`src/rtl/uart8_receiver.sv`:
```
// 8-bit UART receiver: oversampled start/data/parity/stop recovery.
// Good bytes go to the rx FIFO; framing, parity and overrun errors are pulsed.
module uart8_receiver #(
    parameter int OVERSAMPLE  = 16,
    parameter int PARITY_MODE = 0,
    parameter int SYNC_STAGES = 2
) (
    input  logic       i_clk,
    input  logic       i_rst,
    input  logic       i_en,
    input  logic       i_rx,
    input  logic       i_is_fifo_full,
    output logic [7:0] o_out,
    output logic       o_fifo_wr_en,
    output logic       o_done,
    output logic       o_busy,
    output logic       o_frame_err,
    output logic       o_parity_err,
    output logic       o_overrun
);

    localparam int CW = $clog2(OVERSAMPLE);
    localparam logic [CW-1:0] C_HALF = CW'(OVERSAMPLE / 2 - 1);
    localparam logic [CW-1:0] C_FULL = CW'(OVERSAMPLE - 1);

    typedef enum logic [2:0] {
        S_IDLE,
        S_START,
        S_DATA,
        S_PARITY,
        S_STOP,
        S_BREAK
    } state_t;

    state_t                 r_state;
    logic [SYNC_STAGES-1:0] r_sync;
    logic [CW-1:0]          r_cnt;
    logic [2:0]             r_bit_idx;
    logic [7:0]             r_shift;
    logic                   r_par;
    logic                   r_perr;
    logic [7:0]             r_out;
    logic                   r_wr;
    logic                   r_done;
    logic                   r_busy;
    logic                   r_fe;
    logic                   r_pe;
    logic                   r_ov;

    logic w_rx_s;
    logic w_tick;
    logic w_par_exp;

    assign w_rx_s = r_sync[SYNC_STAGES-1];
    assign w_tick = (r_cnt == C_FULL);

    always_comb begin
        w_par_exp = 1'b0;
        case (PARITY_MODE)
            1:       w_par_exp = r_par;
            2:       w_par_exp = ~r_par;
            3:       w_par_exp = 1'b1;
            default: w_par_exp = 1'b0;
        endcase
    end

    always_ff @(posedge i_clk) begin
        if (i_rst) begin
            r_sync <= '1;
        end else begin
            r_sync <= {r_sync[SYNC_STAGES-2:0], i_rx};
        end
    end

    always_ff @(posedge i_clk) begin
        if (i_rst) begin
            r_state   <= S_IDLE;
            r_cnt     <= '0;
            r_bit_idx <= '0;
            r_shift   <= '0;
            r_par     <= 1'b0;
            r_perr    <= 1'b0;
            r_out     <= '0;
            r_wr      <= 1'b0;
            r_done    <= 1'b0;
            r_busy    <= 1'b0;
            r_fe      <= 1'b0;
            r_pe      <= 1'b0;
            r_ov      <= 1'b0;
        end else begin
            r_wr   <= 1'b0;
            r_done <= 1'b0;
            r_fe   <= 1'b0;
            r_pe   <= 1'b0;
            r_ov   <= 1'b0;
            unique case (r_state)
                S_IDLE: begin
                    if (i_en && !w_rx_s) begin
                        r_state <= S_START;
                        r_cnt   <= '0;
                        r_busy  <= 1'b1;
                    end
                end
                S_START: begin
                    if (r_cnt == C_HALF) begin
                        if (w_rx_s) begin
                            r_state <= S_IDLE;
                            r_busy  <= 1'b0;
                        end else begin
                            // mid-start-bit: all later samples are whole bits from here
                            r_state   <= S_DATA;
                            r_cnt     <= '0;
                            r_bit_idx <= '0;
                            r_par     <= 1'b0;
                            r_perr    <= 1'b0;
                        end
                    end else begin
                        r_cnt <= r_cnt + 1'b1;
                    end
                end
                S_DATA: begin
                    if (w_tick) begin
                        r_cnt   <= '0;
                        r_shift <= {w_rx_s, r_shift[7:1]};
                        r_par   <= r_par ^ w_rx_s;
                        if (r_bit_idx == 3'd7) begin
                            r_state <= (PARITY_MODE != 0) ? S_PARITY : S_STOP;
                        end else begin
                            r_bit_idx <= r_bit_idx + 1'b1;
                        end
                    end else begin
                        r_cnt <= r_cnt + 1'b1;
                    end
                end
                S_PARITY: begin
                    if (w_tick) begin
                        r_cnt   <= '0;
                        r_perr  <= (w_rx_s != w_par_exp);
                        r_state <= S_STOP;
                    end else begin
                        r_cnt <= r_cnt + 1'b1;
                    end
                end
                S_STOP: begin
                    if (w_tick) begin
                        r_cnt  <= '0;
                        r_done <= 1'b1;
                        if (!w_rx_s) begin
                            r_fe    <= 1'b1;
                            r_state <= S_BREAK;
                        end else begin
                            r_state <= S_IDLE;
                            r_busy  <= 1'b0;
                            if (r_perr) begin
                                r_pe <= 1'b1;
                            end else if (i_is_fifo_full) begin
                                r_ov <= 1'b1;
                            end else begin
                                r_wr  <= 1'b1;
                                r_out <= r_shift;
                            end
                        end
                    end else begin
                        r_cnt <= r_cnt + 1'b1;
                    end
                end
                S_BREAK: begin
                    // a held-low line must go idle before another start counts
                    if (w_rx_s) begin
                        r_state <= S_IDLE;
                        r_busy  <= 1'b0;
                    end
                end
                default: begin
                    r_state <= S_IDLE;
                    r_busy  <= 1'b0;
                end
            endcase
        end
    end

    assign o_out        = r_out;
    assign o_fifo_wr_en = r_wr;
    assign o_done       = r_done;
    assign o_busy       = r_busy;
    assign o_frame_err  = r_fe;
    assign o_parity_err = r_pe;
    assign o_overrun    = r_ov;

endmodule

```
`config.mk`:
```
export PLATFORM = asap7
export DESIGN_NAME = uart8_receiver
export DESIGN_NICKNAME = d
export VERILOG_FILES = /design/src/rtl/uart8_receiver.sv
export SDC_FILE = /design/constraint.sdc
export NUM_CORES = 1
export LEC_CHECK = 0
export BUFFER_PORTS_ARGS = -buffer_cell BUFx2_ASAP7_75t_R
export CORE_UTILIZATION = 30
export CORNER = BC
export CTS_CLUSTER_SIZE = 30
export DETAILED_ROUTE_END_ITERATION = 16
export PLACE_DENSITY = 0.48
export SLEW_MARGIN = 15
export SYNTH_ARGS = -nofsm -noshare
export SYNTH_HDL_FRONTEND = slang
export SYNTH_SLANG_ARGS = --single-unit
export TNS_END_PERCENT = 50
```
`constraint.sdc`:
```
# times in ps, capacitances in fF
create_clock -name i_clk -period 210 [get_ports i_clk]
set_input_delay 63 -clock i_clk [delete_from_list [all_inputs] [get_ports i_clk]]
set_output_delay 63 -clock i_clk [all_outputs]
set_load 5 [all_outputs]
```
`asap7_excerpts/config.mk`:
```
# From asap7/config.mk (excerpt)
# A value set with ?= is a default, which the design's own settings replace.
export DONT_USE_CELLS          = *x1p*_ASAP7* *xp*_ASAP7*
export DONT_USE_CELLS          += SDF* ICG*
export IO_PLACER_H             ?= M4
export IO_PLACER_V             ?= M5
export PLACE_DENSITY ?= 0.60
export MIN_ROUTING_LAYER       ?= M2
export MIN_CLK_ROUTING_LAYER   ?= M4
export MAX_ROUTING_LAYER       ?= M7
```
`asap7_excerpts/tech.lef`:
```
# From asap7/lef/asap7_tech_1x_201209.lef (excerpt)
LAYER M2
  TYPE ROUTING ;
  DIRECTION HORIZONTAL ;
  WIDTH 0.018 ;
  PITCH 0.045 0.036 ;
END M2
LAYER M3
  TYPE ROUTING ;
  DIRECTION VERTICAL ;
  PITCH 0.036 ;
  WIDTH 0.018 ;
END M3
LAYER M4
  TYPE ROUTING ;
  DIRECTION HORIZONTAL ;
  PITCH 0.048 ;
  WIDTH 0.024 ;
END M4
LAYER M5
  TYPE ROUTING ;
  DIRECTION VERTICAL ;
  PITCH 0.048 ;
  WIDTH 0.024 ;
END M5
LAYER M6
  TYPE ROUTING ;
  DIRECTION HORIZONTAL ;
  PITCH 0.064 ;
  WIDTH 0.032 ;
END M6
LAYER M7
  TYPE ROUTING ;
  DIRECTION VERTICAL ;
  PITCH 0.064 ;
  WIDTH 0.032 ;
  TYPE ROUTING ;
  DIRECTION VERTICAL ;
END M7
# From asap7/lef/asap7sc7p5t_28_R_1x_220121a.lef (excerpt)
SITE asap7sc7p5t
  CLASS CORE ;
  SIZE 0.054 BY 0.270 ;
END asap7sc7p5t
```
`asap7_excerpts/setRC.tcl`:
```
# From asap7/setRC.tcl (excerpt)
# kohm/um and fF/um, for estimates until the routed wires are extracted.
set_layer_rc -layer M2 -resistance 4.62311E-02 -capacitance 1.84542E-01
set_layer_rc -layer M3 -resistance 3.63251E-02 -capacitance 1.53955E-01
set_layer_rc -layer M4 -resistance 2.03083E-02 -capacitance 1.89434E-01
set_layer_rc -layer M5 -resistance 1.93005E-02 -capacitance 1.71593E-01
set_layer_rc -layer M6 -resistance 1.18619E-02 -capacitance 1.76146E-01
set_layer_rc -layer M7 -resistance 1.25311E-02 -capacitance 1.47030E-01
set_wire_rc -signal -resistance 3.23151E-02 -capacitance 1.73323E-01
set_wire_rc -clock -resistance 5.13971E-02 -capacitance 1.44549E-01
```
`asap7_excerpts/cells.lib`:
```
/* An excerpt, not the whole library; the values are those that the flow read. It holds, for a
   selection of cell families, the type with the most instances after synthesis (run 1). Some cells
   of the worst setup path after layout (run 1) are included. Some of that path's arcs have their
   delay table, in full. Where several tables fit an arc's edges, the slowest sets its delay; tables
   that set no delay on this path are left out. The other tables are samples, cut to their first
   index points. All files have the units and conditions of the first. Everything else is left out.
   */
/* asap7/lib/NLDM/asap7sc7p5t_INVBUF_RVT_FF_nldm_220122.lib.gz */
library (asap7sc7p5t_INVBUF_RVT_FF_nldm_211120) {
  delay_model : table_lookup;
  capacitive_load_unit (1,ff);
  leakage_power_unit : "1pW";
  time_unit : "1ps";
  voltage_unit : "1V";
  input_threshold_pct_fall : 50;
  input_threshold_pct_rise : 50;
  nom_temperature : 0;
  nom_voltage : 0.77;
  output_threshold_pct_fall : 50;
  output_threshold_pct_rise : 50;
  slew_lower_threshold_pct_fall : 10;
  slew_lower_threshold_pct_rise : 10;
  slew_upper_threshold_pct_fall : 90;
  slew_upper_threshold_pct_rise : 90;
  operating_conditions (PVT_0P77V_0C) {
    process : 1;
    temperature : 0;
    voltage : 0.77;
  }
  cell (INVx1_ASAP7_75t_R) {
    area : 0.04374;
    leakage_power () {
      value : 32.6162;
    }
    pin (Y) {
      direction : output;
      function : "!A";
    }
    pin (A) {
      direction : input;
      capacitance : 0.683716;
    }
  }
}
/* asap7/lib/NLDM/asap7sc7p5t_OA_RVT_FF_nldm_211120.lib.gz */
library (asap7sc7p5t_OA_RVT_FF_nldm_211120) {
  lu_table_template (delay_template_7x7_x1) {
    variable_1 : input_net_transition;
    variable_2 : total_output_net_capacitance;
  }
  cell (OA211x2_ASAP7_75t_R) {
    area : 0.11664;
    leakage_power () {
      value : 109.87;
    }
    pin (Y) {
      direction : output;
      function : "(A1 * B * C) + (A2 * B * C)";
    }
    pin (A1) {
      direction : input;
      capacitance : 0.541166;
    }
    pin (A2) {
      direction : input;
      capacitance : 0.570419;
    }
    pin (B) {
      direction : input;
      capacitance : 0.437017;
    }
    pin (C) {
      direction : input;
      capacitance : 0.447261;
    }
  }
  cell (OAI21x1_ASAP7_75t_R) {
    area : 0.11664;
    pin (Y) {
      direction : output;
      function : "(!A1 * !A2) + (!B)";
      timing () {
        related_pin : "B";
        timing_sense : negative_unate;
        timing_type : combinational;
        when : "(!A1 * A2)";
        cell_rise (delay_template_7x7_x1) {
          index_1 ("5, 10, 20, 40, 80, 160, 320");
          index_2 ("0.72, 1.44, 2.88, 5.76, 11.52, 23.04, 46.08");
          values ( \
            "4.5153, 5.54415, 7.57303, 11.4357, 19.1459, 34.3898, 64.7947", \
            "5.77036, 7.0775, 9.24196, 13.1404, 20.8487, 36.113, 66.6582", \
            "7.50921, 9.28714, 12.1151, 16.6274, 24.3531, 39.5391, 69.91", \
            "9.86958, 12.2873, 16.1448, 22.1334, 31.2917, 46.626, 77.0045", \
            "13.2078, 16.3835, 21.5228, 29.6533, 41.9807, 60.5372, 91.1939", \
            "17.9193, 22.0923, 29.0096, 39.9201, 56.6237, 81.5074, 118.539", \
            "24.5461, 30.0234, 39.1347, 53.7712, 76.0547, 110.118, 159.793" \
          );
        }
      }
    }
    pin (A1) {
      direction : input;
      capacitance : 1.23921;
    }
    pin (A2) {
      direction : input;
      capacitance : 1.07892;
    }
    pin (B) {
      direction : input;
      capacitance : 1.37889;
    }
  }
}
/* asap7/lib/NLDM/asap7sc7p5t_SIMPLE_RVT_FF_nldm_211120.lib.gz */
library (asap7sc7p5t_SIMPLE_RVT_FF_nldm_250407) {
  lu_table_template (delay_template_7x7) {
    variable_1 : input_net_transition;
    variable_2 : total_output_net_capacitance;
  }
  cell (NAND2x1_ASAP7_75t_R) {
    area : 0.08748;
    cell_leakage_power : 73.0228;
    leakage_power () {
      value : 73.0228;
    }
    pin (Y) {
      direction : output;
      function : "(!A) + (!B)";
    }
    pin (A) {
      direction : input;
      capacitance : 1.07898;
    }
    pin (B) {
      direction : input;
      capacitance : 1.08055;
    }
  }
  cell (OR4x2_ASAP7_75t_R) {
    area : 0.11664;
    pin (Y) {
      direction : output;
      function : "(A) + (B) + (C) + (D)";
      timing () {
        related_pin : "D";
        timing_sense : positive_unate;
        timing_type : combinational;
        cell_fall (delay_template_7x7) {
          index_1 ("5, 10, 20, 40, 80, 160, 320");
          index_2 ("1.44, 2.88, 5.76, 11.52, 23.04, 46.08, 92.16");
          values ( \
            "31.6042, 34.883, 40.1276, 48.715, 63.5289, 91.0191, 144.699", \
            "32.4115, 35.6892, 40.9294, 49.5161, 64.3388, 91.8198, 145.517", \
            "33.878, 37.1541, 42.398, 50.9912, 65.8296, 93.2851, 147.001", \
            "36.5125, 39.7872, 45.0362, 53.6431, 68.4778, 95.9595, 149.639", \
            "40.348, 43.728, 49.1391, 57.9138, 72.9152, 100.441, 154.157", \
            "46.912, 50.4229, 55.989, 64.9699, 80.2001, 108.002, 161.838", \
            "59.0881, 62.8772, 68.7907, 78.2543, 93.878, 121.819, 175.719" \
          );
        }
      }
    }
    pin (A) {
      direction : input;
      capacitance : 0.656953;
    }
    pin (B) {
      direction : input;
      capacitance : 0.61397;
    }
    pin (C) {
      direction : input;
      capacitance : 0.611683;
    }
    pin (D) {
      direction : input;
      capacitance : 0.629715;
    }
  }
}
/* asap7/lib/NLDM/asap7sc7p5t_SEQ_RVT_FF_nldm_220123.lib */
library (asap7sc7p5t_SEQ_RVT_FF_nldm_220123) {
  lu_table_template (delay_template_7x7) {
    variable_1 : input_net_transition;
    variable_2 : total_output_net_capacitance;
  }
  power_lut_template (passive_power_template_7x1) {
    variable_1 : input_transition_time;
  }
  cell (DFFHQNx1_ASAP7_75t_R) {
    area : 0.2916;
    leakage_power () {
      value : 150.698;
    }
    pin (QN) {
      direction : output;
      function : "IQN";
      timing () {
        related_pin : "CLK";
        timing_sense : non_unate;
        timing_type : rising_edge;
        cell_fall (delay_template_7x7) {
          index_1 ("5, 10, 20, 40, 80, 160, 320");
          index_2 ("0.72, 1.44, 2.88, 5.76, 11.52, 23.04, 46.08");
          values ( \
            "32.221, 35.789, 41.5655, 50.4255, 65.2031, 92.4605, 145.878", \
            "33.746, 37.3171, 43.095, 51.954, 66.7169, 93.9906, 147.409", \
            "36.461, 40.0331, 45.8049, 54.6668, 69.46, 96.7046, 150.123", \
            "40.3932, 43.9543, 49.7248, 58.5865, 73.3693, 100.627, 154.045", \
            "45.564, 49.1282, 54.8955, 63.7651, 78.5317, 105.809, 159.231", \
            "52.3004, 55.8437, 61.6145, 70.4879, 85.2735, 112.537, 165.966", \
            "60.604, 64.1543, 69.9242, 78.7897, 93.5819, 120.861, 174.31" \
          );
        }
      }
    }
    pin (CLK) {
      direction : input;
      capacitance : 0.52201;
      internal_power () {
        when : "(!D * !QN)";
        fall_power (passive_power_template_7x1) {
          index_1 ("5, 10, 20");
          values ( \
            "0.729938, 0.724046, 0.718802" \
          );
        }
      }
    }
    pin (D) {
      direction : input;
      capacitance : 0.62135;
    }
    ff (IQN,IQNN) {
      clocked_on : "CLK";
      next_state : "!D";
    }
  }
}
```
# Yosys cells after proc, flatten, opt, wreduce, memory -nomap -nowiden
# Cells that the tools add are included.
op_classes:
  n_mux: 34
  multipliers: 0
  reduce_logical: 19
  bitwise_logic: 6
  div: 0
  magnitude_cmp: 0
  n_eq_ne: 18
  shift: 0
  addsub: 2
ops:
  columns: ["operator", "count"]
  rows:
  - ["$mux 3", 12]
  - ["$ne 2x2->1 const B", 9]
  - ["$pmux 3 s6", 1]
  - ["$mux 4", 4]
  - ["$mux 1", 12]
  - ["$pmux 4 s3", 1]
  - ["$reduce_and 5->1", 2]
  - ["$eq 3x3->1 const B", 3]
  - ["$reduce_and 4->1", 2]
  - ["$reduce_and 7->1", 1]
  - ["$eq 3x2->1 const B", 2]
  - ["$not 1->1", 6]
  - ["$pmux 3 s2", 1]
  - ["$reduce_or 3->1", 2]
  - ["$pmux 1 s5", 1]
  - ["$reduce_or 5->1", 1]
  - ["$add 4x1->4 const B", 1]
  - ["$eq 4x3->1 const B", 1]
  - ["$eq 4x4->1 const B", 1]
  - ["$reduce_bool 2->1", 2]
  - ["$reduce_or 2->1", 2]
  - ["$reduce_or 4->1", 1]
  - ["$add 3x1->3 const B", 1]
  - ["$eq 3x1->1 const B", 1]
  - ["9 further kinds", 9]
totals:
  reg_bits: 35
  ram_bits: 0
  input_bits: 5
  wordCells: 92
  memories: 0
  output_inout_bits: 14
  romBits: 0
  latch_bits: 0

# Depth between registers and ports, before layout
# Gate-level depths: netlist (run 1).
depth:
  ltp_word: 4
  ltp_mapped: 7

# Worst setup path after synthesis (run 1)
# Ideal clock, no wire load.
synth_path:
  kind: "flip-flop to flip-flop"
  start: "reg r_cnt[0]"
  end: "reg r_out[7] (netlist: o_out[7])"
  path_buffers: 1
  setup_time_ps: 15.2
  required_time_ps: 194.8
  arrival_ps: 172.4
  path_slack_ps: 22.4
  stages_incl_launch_ff: 7
  cell_sequence: "DFFHQNx1 > BUFx6f > OR4x2 > OR3x1 > OR4x1 > NAND2x1 > OA211x2"
synth_between:
  elab_chain_cells: 2
synth_lines:
  columns: ["item", "line_no", "source"]
  rows:
  - ["start: declaration", "37", "logic [CW-1:0] r_cnt;"]
  - ["start signal: assignment", "118", "r_cnt <= r_cnt + 1'b1;"]
  - ["start signal: assignment", "132", "r_cnt <= r_cnt + 1'b1;"]
  - ["start signal: assignment", "141", "r_cnt <= r_cnt + 1'b1;"]
  - ["$eq 4x4->1", "55", "assign w_tick = (r_cnt == C_FULL);"]
  - ["$reduce_and 5->1 (no source line)", null, null]
  - ["end signal: assignment", "160", "r_out <= r_shift;"]
  - ["end: declaration", "42", "logic [7:0] r_out;"]
# Every way passes these cells.
# A chain may end at the register's enable or synchronous reset.

# Final worst setup path (run 1)
layout_path:
  start: "reg r_cnt[1]"
  end: "reg r_state[0]"
layout_between:
  elab_chain_cells: 3
  word_cells_on_any_way: 7
  classes_between: "eq/ne (6); reduce/logical (1)"
layout_lines:
  columns: ["item", "line_no", "source"]
  rows:
  - ["$eq 4x3->1 / $eq 4x4->1 (equally long branches)", "105, 55", null]
  - ["$ne 2x2->1 (no source line)", null, null]
  - ["$reduce_and 7->1 (no source line) (*)", null, null]
  - ["end signal: assignment", "127", "r_state <= (PARITY_MODE != 0) ? S_PARITY : S_STOP;"]
  - ["end: declaration", "35", "state_t r_state;"]
# Every way passes the cells marked *; elsewhere a longest branch is shown, timed or not.

# The excerpt's cells in the synthesized netlist (run 1)
synth_cells_by_type:
  columns: ["lib_cell", "count", "area_um2"]
  rows:
  - ["INVx1", 39, 1.706]
  - ["DFFHQNx1", 35, 10.206]
  - ["OA211x2", 18, 2.100]
  - ["NAND2x1", 17, 1.487]
  - ["OAI21x1", 2, 0.233]
  - ["OR4x2", 1, 0.117]
  - ["other types (25)", 85, 8.617]
  - ["total", 197, 24.465]

# Cell delays on the worst setup path of the routed design (run 1)
# With extracted wires. A load is pins plus wire; the timer also models wire resistance, so a delay can differ from the table's value at that load.
layout_launch:
  kind: "flip-flop to flip-flop"
  launch_clk_at_ps: 39.3
layout_path_arcs:
  columns: ["lib_cell", "arc", "edges", "wire_delay_in_ps", "input_transition_ps", "fanout", "output_load_fF", "arc_delay_ps", "out_arrival_ps"]
  rows:
  - ["DFFHQNx1", "CLK to QN", "rise to fall", 0.0, 27.5, 6, 4.96, 53.5, 92.7]
  - ["OR4x2", "D to Y", "fall to fall", 0.4, 36.3, 5, 5.55, 43.7, 136.8]
  - ["AND3x2", "C to Y", "fall to fall", 0.9, 24.0, 2, 1.83, 19.5, 157.2]
  - ["OR3x1", "B to Y", "fall to fall", 0.1, 8.2, 3, 2.94, 26.6, 183.9]
  - ["OR5x1", "D to Y", "fall to fall", 0.6, 20.1, 1, 1.43, 36.7, 221.2]
  - ["OAI21x1", "B to Y", "fall to rise", 0.1, 15.4, 1, 0.69, 6.6, 227.9]
layout_path_end:
  arrival_ps: 228.0
  required_time_ps: 239.3
  path_slack_ps: 11.4

==> flow_summary.html, run 1 <==
<table>
<tr><th>Metric</th><th>Value</th></tr>
<tr><th colspan="2">Routing</th></tr>
<tr><td>Antenna Violating Nets Remaining</td><td>0</td></tr>
<tr><td>DR WL M3</td><td>197 um</td></tr>
<tr><td>M2 layer wirelength in the final routing</td><td>181 um</td></tr>
<tr><td>Drt total wl</td><td>418 um</td></tr>
<tr><td>Via Count</td><td>1710</td></tr>
<tr><td>First-pass iteration count of the detailed router</td><td>2</td></tr>
<tr><td>Wire length on M4</td><td>29 um</td></tr>
<tr><td>Top metal layer carrying routed signals</td><td>M5</td></tr>
<tr><td>Average vias per placed instance</td><td>5.86</td></tr>
<tr><td>DR DRC count</td><td>0</td></tr>
<tr><td>Drt first-iter violations</td><td>57</td></tr>
<tr><td>Per-cell routed wire length</td><td>1.43 um</td></tr>
<tr><th colspan="2">STA</th></tr>
<tr><td>Worst clock skew</td><td>3.73 ps</td></tr>
<tr><td>Final setup violation count</td><td>0</td></tr>
<tr><td>Worst Tran Pin Value</td><td>51.8 ps</td></tr>
<tr><td>Final Hold Slack</td><td>31.3 ps</td></tr>
<tr><td>Number of slew-limit violations in the final report</td><td>0</td></tr>
<tr><td>Final critical-path share of the clock period</td><td>94.6%</td></tr>
<tr><td>Setup ws final</td><td>11.4 ps</td></tr>
<tr><td>Max Fclk</td><td>5030 MHz</td></tr>
<tr><td>Unrepaired setup endpoints after global routing</td><td>no</td></tr>
<tr><td>Setup_tns</td><td>0 ps</td></tr>
<tr><td>Final min period</td><td>199 ps</td></tr>
<tr><td>Final Hold Vio Count</td><td>0</td></tr>
<tr><td>Remaining max-slew budget at the tightest pin</td><td>83.8%</td></tr>
<tr><th colspan="2">Flow run</th></tr>
<tr><td>Max-cap violation count</td><td>0</td></tr>
<tr><th colspan="2">Final layout</th></tr>
<tr><td>Share of layout cells above drive strength 1</td><td>33.6%</td></tr>
<tr><td>Ant. Diodes</td><td>0</td></tr>
<tr><td>Layout area overhead</td><td>17.3%</td></tr>
<tr><td>Post-route design area</td><td>28.7 sq um</td></tr>
<tr><td>Non-Filler Instances</td><td>292</td></tr>
<tr><td>Number of nets in the finished design</td><td>230</td></tr>
<tr><td>Number of inserted filler cells in the final layout</td><td>392</td></tr>
<tr><th colspan="2">Global routing</th></tr>
<tr><td>Vias in the first global route</td><td>1521</td></tr>
<tr><td>Pin count of the biggest net entering global routing</td><td>17</td></tr>
<tr><td>GRT Overall Usage</td><td>4.26%</td></tr>
<tr><td>Global-route wire length before repair</td><td>670 um</td></tr>
<tr><td>Congestion Overflow GR</td><td>0</td></tr>
<tr><th colspan="2">Yosys</th></tr>
<tr><td>Warnings, synthesis</td><td>1</td></tr>
<tr><td>Flip-flop and latch count after synthesis</td><td>35</td></tr>
<tr><td>Area fraction of the dominant cell type after synthesis</td><td>41.7%</td></tr>
<tr><td>Synthesized Nets</td><td>202</td></tr>
<tr><td>Area share of and/or/nand/nor cells after synthesis</td><td>24.7%</td></tr>
<tr><td>Sequential area share after synthesis</td><td>41.7%</td></tr>
<tr><td>Number of instances in the synthesized netlist</td><td>197</td></tr>
<tr><td>Adder-cell share of the synthesized area</td><td>0%</td></tr>
<tr><td>Number of distinct library cells after synthesis</td><td>31</td></tr>
<tr><td>Main combinational cell family by area after synthesis</td><td>simple AND/OR/NAND/NOR gates</td></tr>
<tr><td>Most frequently used flop master after synthesis</td><td>DFFHQNx1_ASAP7_75t_R</td></tr>
<tr><td>Most instantiated library cell after synthesis</td><td>INVx1_ASAP7_75t_R</td></tr>
<tr><td>Commonest cells in the netlist</td><td>INVx1_ASAP7_75t_R (39), DFFHQNx1_ASAP7_75t_R (35), OA211x2_ASAP7_75t_R (18), NAND2x1_ASAP7_75t_R (17), AO21x1_ASAP7_75t_R (15)</td></tr>
<tr><td>Share of the synthesized area in compound gates (AO/OA/AOI/OAI)</td><td>22.5%</td></tr>
<tr><td>Async set-reset flop share out of synthesis</td><td>0%</td></tr>
<tr><td>Post-Syn Area</td><td>24.5 sq um</td></tr>
<tr><td>Largest cells by area after synthesis</td><td>DFFHQNx1_ASAP7_75t_R (42%), OA211x2_ASAP7_75t_R (8.6%), INVx1_ASAP7_75t_R (7.0%)</td></tr>
<tr><td>Xor-xnor portion of the synthesized cell area</td><td>0%</td></tr>
<tr><td>Syn_area_per_cell</td><td>0.124 sq um</td></tr>
<tr><td>Yosys top cell by area</td><td>DFFHQNx1_ASAP7_75t_R</td></tr>
<tr><th colspan="2">Setup path</th></tr>
<tr><td>Kind of critical path</td><td>flip-flop to flip-flop</td></tr>
<tr><td>Worst reg2reg startpoint</td><td>r_cnt[1]$_SDFFE_PP0P_</td></tr>
<tr><td>Type of origin of the critical path</td><td>flip-flop</td></tr>
<tr><td>Required @ worst endpoint</td><td>239 ps</td></tr>
<tr><td>Stage delay of the slowest cell on the critical path</td><td>53 ps</td></tr>
<tr><td>Cells traversed along the worst timing path</td><td>OR4x2 -&gt; AND3x2 -&gt; OR3x1 -&gt; OR5x1 -&gt; OAI21x1</td></tr>
<tr><td>Buffers &amp; Inverters on Critical Path</td><td>0</td></tr>
<tr><td>Worst Reg-to-Reg Cells</td><td>5</td></tr>
<tr><td>Critical Path End Type</td><td>flip-flop</td></tr>
<tr><td>Arrival time worst endpoint</td><td>228 ps</td></tr>
<tr><td>Critical path's top delay family</td><td>simple AND/OR/NAND/NOR gates</td></tr>
<tr><td>R2R setup slack</td><td>11 ps</td></tr>
<tr><td>Critical-path maximum fanout</td><td>6</td></tr>
<tr><td>Slowest CP cell</td><td>DFFHQNx1_ASAP7_75t_R</td></tr>
<tr><td>End of the worst register-to-register path</td><td>r_state[0]$_SDFFE_PP0P_</td></tr>
<tr><th colspan="2">Floorplanning</th></tr>
<tr><td>Core Box Area</td><td>79.9 sq um</td></tr>
<tr><td>I/O pins</td><td>19</td></tr>
<tr><td>Total Die Area</td><td>122 sq um</td></tr>
<tr><td>Horizontal die dimension</td><td>11.0 um</td></tr>
<tr><td>Height of the die</td><td>11.0 um</td></tr>
<tr><td>Number of rows in the core area</td><td>33</td></tr>
<tr><td>Initial Utilization</td><td>30.6%</td></tr>
<tr><th colspan="2">Pwr</th></tr>
<tr><td>Max IR drop VDD</td><td>3.37 mV</td></tr>
<tr><td>Reported leakage power</td><td>0.0187 uW</td></tr>
<tr><td>Power density over the cells</td><td>23700 nW/um^2</td></tr>
<tr><th colspan="2">Worst hold path</th></tr>
<tr><td>Worst Hold Launch</td><td>r_sync[0]$_SDFF_PP1_</td></tr>
<tr><td>Worst Hold Depth</td><td>1</td></tr>
<tr><td>Hold Path Class</td><td>flip-flop to flip-flop</td></tr>
<tr><td>Worst min-delay path endpoint</td><td>r_sync[1]$_SDFF_PP1_</td></tr>
<tr><th colspan="2">CTS</th></tr>
<tr><td>Number of H-tree branching levels</td><td>2</td></tr>
<tr><td>Count of instances resized after the clock tree is built</td><td>0</td></tr>
<tr><td>Clock-pin transition on the worst setup and hold timing paths</td><td>27 ps</td></tr>
<tr><td>CTS tree</td><td>done</td></tr>
<tr><td>TritonCTS Sinks</td><td>35</td></tr>
<tr><td>Number of buffers created by CTS</td><td>5</td></tr>
<tr><td>Cts-stage hold buffer count</td><td>0</td></tr>
<tr><td>Buffer depth of the longest clock path</td><td>2</td></tr>
<tr><td>Number of post-CTS setup repair buffers</td><td>0</td></tr>
<tr><td>Library cell used as clock root buffer</td><td>BUFx2_ASAP7_75t_R</td></tr>
<tr><td>Source-to-sink clock delay at the later pin of the worst-skew pair</td><td>39 ps</td></tr>
<tr><th colspan="2">Placement</th></tr>
<tr><td>Detailed-placement wirelength estimate</td><td>305 um</td></tr>
<tr><td>Port Buf Inserts</td><td>18</td></tr>
<tr><td>Post-placement cell area</td><td>27.9 sq um</td></tr>
<tr><td>Post-Place Setup Slack</td><td>15.2 ps</td></tr>
<tr><td>Placer Congestion</td><td>0.508</td></tr>
<tr><td>Placed Cells incl. Taps</td><td>284</td></tr>
<tr><th colspan="2">Run status</th></tr>
<tr><td>Run status</td><td>finished clean</td></tr>
</table>
per-stage QoR:
stage	power (uW)	util, %
finish	680	35.9
floorplan	487	-
CTS	684	35.9
global route	700	35.9
detailed placement	522	35.0
global placement	524	35.0
cell type report:
class                      count  area [sq um]  area share, %
sequential                    35          10.2           35.6
multi-input combinational    112          11.6           40.3
clock inverter                 2         0.175          0.609
inverter                      39          1.71           5.94
tap                           66          1.92           6.70
timing repair buffer          32          2.54           8.84
clock buffer                   6         0.598           2.08
report_power, final:
| group | internal, uW | switching [uW] | total, uW |
|---|---|---|---|
| Combinational | 105 | 116 | 221 |
| Clock | 71.2 | 95.5 | 167 |
| Sequential | 277 | 15.9 | 293 |
state kept, by name, indices dropped and copies added (netlist names), 2 cells and up:
register / count
o_out: 8
r_state: 3
r_cnt: 4
r_bit_idx: 3
r_shift: 8
r_sync: 2
kinds of logic after synthesis:
kind of cell           Yosys count
AOI/OAI and AO/OA               50
buffers and inverters           50
DFF                             35
and+or+nand+nor                 62
routing by layer:
metal	vias to the layer above	track usage [%]
M7	-	0
M6	0	0
M5	0	1.30
M4	15	1.81
M3	63	8.13
M2	910	9.59
M1	722	-
worst register-to-register path: cells and delay by family (launching register included):
kind            cells  stage delay, ps
compound gates      1               7
flops               1              53
simple gates        4             128
worst max-delay path by stage:
| stage | from | end | slack (ps) | depth (start not counted) |
|---|---|---|---|---|
| 2_1_floorplan | r_cnt[0]$_SDFFE_PP0P_ | o_out[7]$_SDFFE_PP0P_ | 22 | 6 |
| 3_3_place_gp | r_state[0]$_SDFFE_PP0P_ | r_state[2]$_SDFFE_PP0P_ | 16 | 5 |
| 3_5_place_dp | r_cnt[1]$_SDFFE_PP0P_ | o_out[7]$_SDFFE_PP0P_ | 15 | 5 |
| 4_1_cts | r_cnt[1]$_SDFFE_PP0P_ | r_state[0]$_SDFFE_PP0P_ | 13 | 5 |
| 5_1_grt | r_cnt[1]$_SDFFE_PP0P_ | r_state[0]$_SDFFE_PP0P_ | 9 | 5 |
| 6_report | r_cnt[1]$_SDFFE_PP0P_ | r_state[0]$_SDFFE_PP0P_ | 11 | 5 |
cell usage in the layout, fill, tap and decap left out, types with 2 or more instances in the layout:
| master | count |
|---|---|
| AND2x2_ASAP7_75t_R | 3 |
| AND3x1_ASAP7_75t_R | 5 |
| AND4x1_ASAP7_75t_R | 6 |
| AO21x1_ASAP7_75t_R | 15 |
| AO32x1_ASAP7_75t_R | 3 |
| AOI21x1_ASAP7_75t_R | 3 |
| BUFx2_ASAP7_75t_R | 23 |
| BUFx3_ASAP7_75t_R | 14 |
| DFFHQNx1_ASAP7_75t_R | 35 |
| INVx1_ASAP7_75t_R | 39 |
| NAND2x1_ASAP7_75t_R | 17 |
| NOR2x1_ASAP7_75t_R | 8 |
| OA211x2_ASAP7_75t_R | 18 |
| OA21x2_ASAP7_75t_R | 6 |
| OAI21x1_ASAP7_75t_R | 2 |
| OR2x2_ASAP7_75t_R | 3 |
| OR3x1_ASAP7_75t_R | 9 |
| OR4x1_ASAP7_75t_R | 2 |
Note: power is estimated with default switching activity, not from simulation.
==> inputs of run 2 (changes only) <==
--- a/config.mk
+++ b/config.mk
@@ -6,11 +6,13 @@
 export NUM_CORES = 1
 export LEC_CHECK = 0
 export BUFFER_PORTS_ARGS = -buffer_cell BUFx2_ASAP7_75t_R
+export CELL_PAD_IN_SITES_DETAIL_PLACEMENT = 1
+export CELL_PAD_IN_SITES_GLOBAL_PLACEMENT = 1
 export CORE_UTILIZATION = 30
 export CORNER = BC
 export CTS_CLUSTER_SIZE = 30
 export DETAILED_ROUTE_END_ITERATION = 16
-export PLACE_DENSITY = 0.48
+export PLACE_DENSITY = 0.57
 export SLEW_MARGIN = 15
 export SYNTH_ARGS = -nofsm -noshare
 export SYNTH_HDL_FRONTEND = slang
==> constraint.sdc (replaced) <==
# times in ps, capacitances in fF
create_clock -name i_clk -period 229 [get_ports i_clk]
set_input_delay 68.7 -clock i_clk [delete_from_list [all_inputs] [get_ports i_clk]]
set_output_delay 68.7 -clock i_clk [all_outputs]
set_load 5 [all_outputs]
==> flow_summary.html, run 2 (synthesis results as in run 1) <==
<table>
<tr><th>Metric</th><th>Value</th></tr>
<tr><th colspan="2">Final layout</th></tr>
<tr><td>Core Util, Final</td><td>35.2%</td></tr>
<tr><td>Layout area overhead</td><td>15.0%</td></tr>
<tr><td>Post-route design area</td><td>28.1 sq um</td></tr>
<tr><td>Ant. Diodes</td><td>0</td></tr>
<tr><td>Most frequent cells in the layout</td><td>INVx1_ASAP7_75t_R (39), DFFHQNx1_ASAP7_75t_R (35), BUFx2_ASAP7_75t_R (23)</td></tr>
<tr><td>Number of nets in the finished design</td><td>224</td></tr>
<tr><td>Most common cell after layout, fill and taps aside</td><td>INVx1_ASAP7_75t_R</td></tr>
<tr><td>Share of layout cells above drive strength 1</td><td>31.5%</td></tr>
<tr><th colspan="2">Placement</th></tr>
<tr><td>Post-placement cell area</td><td>27.4 sq um</td></tr>
<tr><td>Placer Congestion</td><td>0.511</td></tr>
<tr><td>Detailed-placement wirelength estimate</td><td>328 um</td></tr>
<tr><td>Port Buf Inserts</td><td>18</td></tr>
<tr><th colspan="2">Setup path</th></tr>
<tr><td>R2R setup slack</td><td>24 ps</td></tr>
<tr><td>Type of origin of the critical path</td><td>flip-flop</td></tr>
<tr><td>Critical path's top delay family</td><td>simple AND/OR/NAND/NOR gates</td></tr>
<tr><td>Kind of critical path</td><td>flip-flop to flip-flop</td></tr>
<tr><td>Buffers &amp; Inverters on Critical Path</td><td>0</td></tr>
<tr><td>End of the worst register-to-register path</td><td>r_state[0]$_SDFFE_PP0P_</td></tr>
<tr><td>Worst reg2reg startpoint</td><td>r_state[1]$_SDFFE_PP0P_</td></tr>
<tr><td>Arrival time worst endpoint</td><td>233 ps</td></tr>
<tr><td>Slowest CP cell</td><td>DFFHQNx1_ASAP7_75t_R</td></tr>
<tr><td>Worst Reg-to-Reg Cells</td><td>5</td></tr>
<tr><td>Critical-path maximum fanout</td><td>8</td></tr>
<tr><td>Critical Path End Type</td><td>flip-flop</td></tr>
<tr><td>Required @ worst endpoint</td><td>257 ps</td></tr>
<tr><td>Cells traversed along the worst timing path</td><td>NAND2x1 -&gt; NOR2x1 -&gt; AO222x2 -&gt; OR5x1 -&gt; OAI21x1</td></tr>
<tr><td>Stage delay of the slowest cell on the critical path</td><td>58 ps</td></tr>
<tr><th colspan="2">Routing</th></tr>
<tr><td>Via Count</td><td>1666</td></tr>
<tr><td>First-pass iteration count of the detailed router</td><td>3</td></tr>
<tr><td>Per-cell routed wire length</td><td>1.53 um</td></tr>
<tr><td>Average vias per placed instance</td><td>5.85</td></tr>
<tr><td>Antenna Violating Nets Remaining</td><td>0</td></tr>
<tr><td>Drt first-iter violations</td><td>60</td></tr>
<tr><td>Drt total wl</td><td>436 um</td></tr>
<tr><td>DR DRC count</td><td>0</td></tr>
<tr><th colspan="2">STA</th></tr>
<tr><td>Final Hold Vio Count</td><td>0</td></tr>
<tr><td>Final Hold Slack</td><td>31.1 ps</td></tr>
<tr><td>Setup_tns</td><td>0 ps</td></tr>
<tr><td>Remaining max-slew budget at the tightest pin</td><td>79.1%</td></tr>
<tr><td>Unrepaired setup endpoints after global routing</td><td>no</td></tr>
<tr><td>Worst clock skew</td><td>3.36 ps</td></tr>
<tr><td>Worst Tran Pin Value</td><td>66.8 ps</td></tr>
<tr><td>Max Fclk</td><td>4880 MHz</td></tr>
<tr><td>Final setup violation count</td><td>0</td></tr>
<tr><td>Final critical-path share of the clock period</td><td>89.4%</td></tr>
<tr><td>Number of slew-limit violations in the final report</td><td>0</td></tr>
<tr><td>Final min period</td><td>205 ps</td></tr>
<tr><th colspan="2">Global routing</th></tr>
<tr><td>Pin count of the biggest net entering global routing</td><td>17</td></tr>
<tr><td>Vias in the first global route</td><td>1639</td></tr>
<tr><td>Global-route wire length before repair</td><td>748 um</td></tr>
<tr><td>Congestion Overflow GR</td><td>0</td></tr>
<tr><td>GRT Overall Usage</td><td>4.75%</td></tr>
<tr><th colspan="2">Floorplanning</th></tr>
<tr><td>Horizontal die dimension</td><td>11.0 um</td></tr>
<tr><td>Core Box Area</td><td>79.9 sq um</td></tr>
<tr><td>Initial Utilization</td><td>30.6%</td></tr>
<tr><td>Number of rows in the core area</td><td>33</td></tr>
<tr><td>I/O pins</td><td>19</td></tr>
<tr><td>Height of the die</td><td>11.0 um</td></tr>
<tr><td>Total Die Area</td><td>122 sq um</td></tr>
<tr><th colspan="2">CTS</th></tr>
<tr><td>Number of post-CTS setup repair buffers</td><td>0</td></tr>
<tr><td>TritonCTS Sinks</td><td>35</td></tr>
<tr><td>Source-to-sink clock delay at the later pin of the worst-skew pair</td><td>38 ps</td></tr>
<tr><td>CTS tree</td><td>done</td></tr>
<tr><td>Buffer depth of the longest clock path</td><td>2</td></tr>
<tr><td>Clock-pin transition on the worst setup and hold timing paths</td><td>24 ps</td></tr>
<tr><td>Count of instances resized after the clock tree is built</td><td>0</td></tr>
<tr><td>Number of H-tree branching levels</td><td>2</td></tr>
<tr><td>Number of buffers created by CTS</td><td>5</td></tr>
<tr><td>Cts-stage hold buffer count</td><td>0</td></tr>
<tr><td>Library cell used as clock root buffer</td><td>BUFx2_ASAP7_75t_R</td></tr>
<tr><th colspan="2">Worst hold path</th></tr>
<tr><td>Worst Hold Depth</td><td>1</td></tr>
<tr><td>Hold Path Class</td><td>flip-flop to flip-flop</td></tr>
<tr><td>Worst min-delay path endpoint</td><td>r_sync[1]$_SDFF_PP1_</td></tr>
<tr><td>Worst Hold Launch</td><td>r_sync[0]$_SDFF_PP1_</td></tr>
<tr><th colspan="2">Pwr</th></tr>
<tr><td>Reported leakage power</td><td>0.0179 uW</td></tr>
<tr><td>Max IR drop VDD</td><td>3.45 mV</td></tr>
<tr><td>Power density over the cells</td><td>21600 nW/um^2</td></tr>
<tr><td>Post-route total power</td><td>607 uW</td></tr>
<tr><th colspan="2">Run status</th></tr>
<tr><td>Run status</td><td>finished clean</td></tr>
<tr><th colspan="2">Flow run</th></tr>
<tr><td>Max-cap violation count</td><td>0</td></tr>
</table>
run 2: cell types whose count changed in the layout (fill, tap and decap cells not counted):
cell,previous run,this run
INVx3_ASAP7_75t_R,1,0
INVx5_ASAP7_75t_R,1,0
BUFx3_ASAP7_75t_R,14,8
BUFx4f_ASAP7_75t_R,0,1
run 2: area by class of cell:
cell class                 count  area, sq um
fill                         492         51.7
inverter                      39         1.71
clock buffer                   7        0.714
timing repair buffer          26         2.01
tap                           66         1.92
sequential                    35         10.2
multi-input combinational    112         11.6
run 2: worst max path at each step:
stage / cells after the start / endpoint / from
after CTS: 5 / r_state[0]$_SDFFE_PP0P_ / r_state[1]$_SDFFE_PP0P_
after floorplan: 6 / o_out[7]$_SDFFE_PP0P_ / r_cnt[0]$_SDFFE_PP0P_
after global placement: 5 / r_state[0]$_SDFFE_PP0P_ / r_state[0]$_SDFFE_PP0P_
after detailed placement: 5 / r_state[2]$_SDFFE_PP0P_ / r_state[0]$_SDFFE_PP0P_
after global routing: 5 / r_state[0]$_SDFFE_PP0P_ / r_state[1]$_SDFFE_PP0P_
final: 5 / r_state[0]$_SDFFE_PP0P_ / r_state[1]$_SDFFE_PP0P_
run 2: stage by stage:
| step | worst slack (ps) | std cells |
|---|---|---|
| final | 24.3 | 285 |
| after global routing | 16.6 | 285 |
| after CTS | 26.4 | 285 |
| after detailed placement | 27.7 | 278 |
| after global placement | 29.1 | 278 |
| after floorplan | 41.4 | 197 |
run 2: power breakdown:
group	switching, uW	internal, uW	leakage (uW)	total, uW
Clock	76.6	69.4	0.000533	146
Sequential	22.3	254	0.00571	276
Combinational	94.9	90.1	0.0117	185
run 2: routing by layer:
layer / vias up / GRT usage, % / wire [um]
M1: 709 / - / -
M2: 896 / 10.3 / 188
M3: 50 / 9.88 / 214
M4: 11 / 1.61 / 25
M5: 0 / 1.23 / 7
M6: 0 / 0 / 0
M7: - / 0 / 0
==> inputs of run 3 (changes only) <==
--- a/config.mk
+++ b/config.mk
@@ -5,14 +5,15 @@
 export SDC_FILE = /design/constraint.sdc
 export NUM_CORES = 1
 export LEC_CHECK = 0
-export BUFFER_PORTS_ARGS = -buffer_cell BUFx2_ASAP7_75t_R
+export ABC_AREA = 1
 export CELL_PAD_IN_SITES_DETAIL_PLACEMENT = 1
 export CELL_PAD_IN_SITES_GLOBAL_PLACEMENT = 1
 export CORE_UTILIZATION = 30
 export CORNER = BC
 export CTS_CLUSTER_SIZE = 30
 export DETAILED_ROUTE_END_ITERATION = 16
-export PLACE_DENSITY = 0.57
+export DONT_BUFFER_PORTS = 1
+export PLACE_DENSITY = 0.54
 export SLEW_MARGIN = 15
 export SYNTH_ARGS = -nofsm -noshare
 export SYNTH_HDL_FRONTEND = slang
==> flow_summary.html, run 3 <==
<table>
<tr><th>Metric</th><th>Value</th></tr>
<tr><th colspan="2">Pwr</th></tr>
<tr><td>Combinational share of power</td><td>49.2%</td></tr>
<tr><td>Reported leakage power</td><td>0.0205 uW</td></tr>
<tr><td>Post-route total power</td><td>841 uW</td></tr>
<tr><td>Max IR drop VDD</td><td>5.60 mV</td></tr>
<tr><td>Power density over the cells</td><td>25800 nW/um^2</td></tr>
<tr><td>Clock share of power</td><td>17.8%</td></tr>
<tr><td>Power Internal</td><td>453 uW</td></tr>
<tr><td>Switching share of total power</td><td>46.1%</td></tr>
<tr><td>Net switching power figure</td><td>388 uW</td></tr>
<tr><td>Share of power burned in registers</td><td>33.0%</td></tr>
<tr><th colspan="2">STA</th></tr>
<tr><td>Worst Tran Pin Value</td><td>67.6 ps</td></tr>
<tr><td>Final Hold Vio Count</td><td>0</td></tr>
<tr><td>Final setup violation count</td><td>0</td></tr>
<tr><td>Final min period</td><td>196 ps</td></tr>
<tr><td>Remaining max-slew budget at the tightest pin</td><td>78.9%</td></tr>
<tr><td>Number of slew-limit violations in the final report</td><td>0</td></tr>
<tr><td>Max Fclk</td><td>5090 MHz</td></tr>
<tr><td>Setup_tns</td><td>0 ps</td></tr>
<tr><td>Worst clock skew</td><td>3.59 ps</td></tr>
<tr><td>Unrepaired setup endpoints after global routing</td><td>no</td></tr>
<tr><td>Final critical-path share of the clock period</td><td>85.7%</td></tr>
<tr><th colspan="2">Setup path</th></tr>
<tr><td>Critical-path maximum fanout</td><td>8</td></tr>
<tr><td>Type of origin of the critical path</td><td>flip-flop</td></tr>
<tr><td>Required @ worst endpoint</td><td>259 ps</td></tr>
<tr><td>Arrival time worst endpoint</td><td>227 ps</td></tr>
<tr><td>Kind of critical path</td><td>flip-flop to flip-flop</td></tr>
<tr><td>Critical Path End Type</td><td>flip-flop</td></tr>
<tr><th colspan="2">Flow run</th></tr>
<tr><td>Max-cap violation count</td><td>0</td></tr>
<tr><th colspan="2">Placement</th></tr>
<tr><td>Placed Cells incl. Taps</td><td>312</td></tr>
<tr><td>Post-placement cell area</td><td>31.9 sq um</td></tr>
<tr><td>Port Buf Inserts</td><td>0</td></tr>
<tr><td>Detailed-placement wirelength estimate</td><td>387 um</td></tr>
<tr><td>Placer Congestion</td><td>0.528</td></tr>
<tr><th colspan="2">Yosys</th></tr>
<tr><td>Largest cells by area after synthesis</td><td>DFFHQNx1_ASAP7_75t_R (33%), NAND2x1_ASAP7_75t_R (7.9%), NOR2x1_ASAP7_75t_R (7.1%)</td></tr>
<tr><td>Flip-flop and latch count after synthesis</td><td>35</td></tr>
<tr><td>Area fraction of the dominant cell type after synthesis</td><td>33.0%</td></tr>
<tr><td>Commonest cells in the netlist</td><td>INVx1_ASAP7_75t_R (36), DFFHQNx1_ASAP7_75t_R (35), NAND2x1_ASAP7_75t_R (28), NOR2x1_ASAP7_75t_R (25)</td></tr>
<tr><td>Number of distinct library cells after synthesis</td><td>30</td></tr>
<tr><td>Warnings, synthesis</td><td>1</td></tr>
<tr><td>Synthesized Nets</td><td>250</td></tr>
<tr><td>Most frequently used flop master after synthesis</td><td>DFFHQNx1_ASAP7_75t_R</td></tr>
<tr><td>Async set-reset flop share out of synthesis</td><td>0%</td></tr>
<tr><td>Yosys top cell by area</td><td>DFFHQNx1_ASAP7_75t_R</td></tr>
<tr><td>Syn_area_per_cell</td><td>0.126 sq um</td></tr>
<tr><td>Most instantiated library cell after synthesis</td><td>INVx1_ASAP7_75t_R</td></tr>
<tr><td>Number of instances in the synthesized netlist</td><td>245</td></tr>
<tr><td>Sequential area share after synthesis</td><td>33.0%</td></tr>
<tr><td>Post-Syn Area</td><td>30.9 sq um</td></tr>
<tr><th colspan="2">Final layout</th></tr>
<tr><td>Most common cell after layout, fill and taps aside</td><td>INVx1_ASAP7_75t_R</td></tr>
<tr><td>Core Util, Final</td><td>32.3%</td></tr>
<tr><td>Post-route design area</td><td>32.6 sq um</td></tr>
<tr><td>Number of inserted filler cells in the final layout</td><td>576</td></tr>
<tr><td>Non-Filler Instances</td><td>319</td></tr>
<tr><td>Share of layout cells above drive strength 1</td><td>28.2%</td></tr>
<tr><td>Layout area overhead</td><td>5.37%</td></tr>
<tr><td>Number of nets in the finished design</td><td>250</td></tr>
<tr><td>Ant. Diodes</td><td>0</td></tr>
<tr><td>Most frequent cells in the layout</td><td>INVx1_ASAP7_75t_R (36), DFFHQNx1_ASAP7_75t_R (35), NAND2x1_ASAP7_75t_R (28)</td></tr>
<tr><th colspan="2">Routing</th></tr>
<tr><td>Antenna Violating Nets Remaining</td><td>0</td></tr>
<tr><td>DR DRC count</td><td>0</td></tr>
<tr><td>Average vias per placed instance</td><td>5.59</td></tr>
<tr><td>Per-cell routed wire length</td><td>1.59 um</td></tr>
<tr><td>Drt total wl</td><td>506 um</td></tr>
<tr><td>Via Count</td><td>1784</td></tr>
<tr><td>Drt first-iter violations</td><td>38</td></tr>
<tr><td>First-pass iteration count of the detailed router</td><td>3</td></tr>
<tr><th colspan="2">Floorplanning</th></tr>
<tr><td>I/O pins</td><td>19</td></tr>
<tr><td>Number of rows in the core area</td><td>37</td></tr>
<tr><td>Total Die Area</td><td>148 sq um</td></tr>
<tr><td>Core Box Area</td><td>101 sq um</td></tr>
<tr><td>Initial Utilization</td><td>30.7%</td></tr>
<tr><td>Height of the die</td><td>12.2 um</td></tr>
<tr><td>Horizontal die dimension</td><td>12.2 um</td></tr>
<tr><th colspan="2">CTS</th></tr>
<tr><td>Buffer depth of the longest clock path</td><td>2</td></tr>
<tr><td>Cts-stage hold buffer count</td><td>0</td></tr>
<tr><td>CTS tree</td><td>done</td></tr>
<tr><td>Number of H-tree branching levels</td><td>2</td></tr>
<tr><td>Clock-pin transition on the worst setup and hold timing paths</td><td>26 ps</td></tr>
<tr><td>TritonCTS Sinks</td><td>35</td></tr>
<tr><td>Number of post-CTS setup repair buffers</td><td>0</td></tr>
<tr><td>Library cell used as clock root buffer</td><td>BUFx2_ASAP7_75t_R</td></tr>
<tr><td>Number of buffers created by CTS</td><td>5</td></tr>
<tr><td>Count of instances resized after the clock tree is built</td><td>0</td></tr>
<tr><td>Source-to-sink clock delay at the later pin of the worst-skew pair</td><td>39 ps</td></tr>
<tr><th colspan="2">Global routing</th></tr>
<tr><td>Pin count of the biggest net entering global routing</td><td>18</td></tr>
<tr><td>GRT Overall Usage</td><td>4.48%</td></tr>
<tr><td>M2 usage in global routing</td><td>10.8%</td></tr>
<tr><td>Grt M4 use</td><td>1.42%</td></tr>
<tr><td>Global routing M3 resource utilization</td><td>8.38%</td></tr>
<tr><td>Global routing's busiest layer</td><td>M2</td></tr>
<tr><td>Vias in the first global route</td><td>1777</td></tr>
<tr><td>Global-route wire length before repair</td><td>855 um</td></tr>
<tr><td>Congestion Overflow GR</td><td>0</td></tr>
<tr><th colspan="2">Run status</th></tr>
<tr><td>Run status</td><td>finished clean</td></tr>
<tr><th colspan="2">Worst hold path</th></tr>
<tr><td>Hold Path Class</td><td>input pin to flip-flop</td></tr>
</table>
## run 3: changes by cell type in the layout (fill, tap and decap cells not counted), moves of 11 or more
cell                 change
NOR2x1_ASAP7_75t_R      +17
BUFx2_ASAP7_75t_R       -18
NAND2x1_ASAP7_75t_R     +11
AOI21x1_ASAP7_75t_R     +12
AO21x1_ASAP7_75t_R      -11
OAI21x1_ASAP7_75t_R     +13
## run 3: per-stage QoR
stage | setup slack (ps) | hold slack, ps
2_1_floorplan | 51.6 | 30.4
3_3_place_gp | 29.7 | 33.0
3_5_place_dp | 30.4 | 33.2
4_1_cts | 32.8 | 21.1
5_1_grt | 24.3 | 19.2
6_report | 32.7 | 21.4
## run 3: routing by layer
layer  vias up  wire [um]
M2         967        241
M3          36        233
M1         765          -
M7           -          0
M6           0          0
M5           0         11
M4          16         19
## run 3: critical path, stage by stage, from the launching register on
cell,delay (ps)
DFFHQNx1_ASAP7_75t_R,66
NAND2x2_ASAP7_75t_R,26
NOR2x2_ASAP7_75t_R,21
AO21x1_ASAP7_75t_R,37
NOR2x2_ASAP7_75t_R,18
NAND2x1_ASAP7_75t_R,9
AOI21x1_ASAP7_75t_R,9
## run 3: final cells by class
cell class	instances	area (sq um)	share of cell area, %
multi-input combinational	158	17.2	52.6
sequential	35	10.2	31.3
tap	74	2.16	6.62
inverter	41	2.01	6.17
clock buffer	7	0.714	2.19
timing repair buffer	4	0.350	1.07
## run 3: kinds of logic after synthesis
kind of cell / Yosys count / share of synthesized area (%)
simple gates: 101 / 34.4
flops: 35 / 33.0
xor+xnor: 2 / 1.04
buf+inv: 52 / 11.5
compound gates: 55 / 20.0
## run 3: final timing paths
| check | start | to | slack (ps) | depth (start not counted) |
|---|---|---|---|---|
| worst max register to register | r_state[1]$_SDFFE_PP0P_ | r_cnt[1]$_SDFFE_PP0P_ | 33 | 6 |
| worst min register to register | r_sync[0]$_SDFF_PP1_ | r_sync[1]$_SDFF_PP1_ | 33 | 1 |
| worst min-delay path | i_rst | r_state[0]$_SDFFE_PP0P_ | 21 | 1 |
| worst max-delay path | r_state[1]$_SDFFE_PP0P_ | r_cnt[1]$_SDFFE_PP0P_ | 33 | 6 |
## run 3: power by group through the flow
stage | Clock, uW | Combinational, uW | Sequential, uW
after floorplan | 0 | 424 | 269
after global placement | 0 | 419 | 288
after detailed placement | 0 | 416 | 288
after CTS | 154 | 417 | 278
after global routing | 161 | 436 | 280
final | 150 | 413 | 278
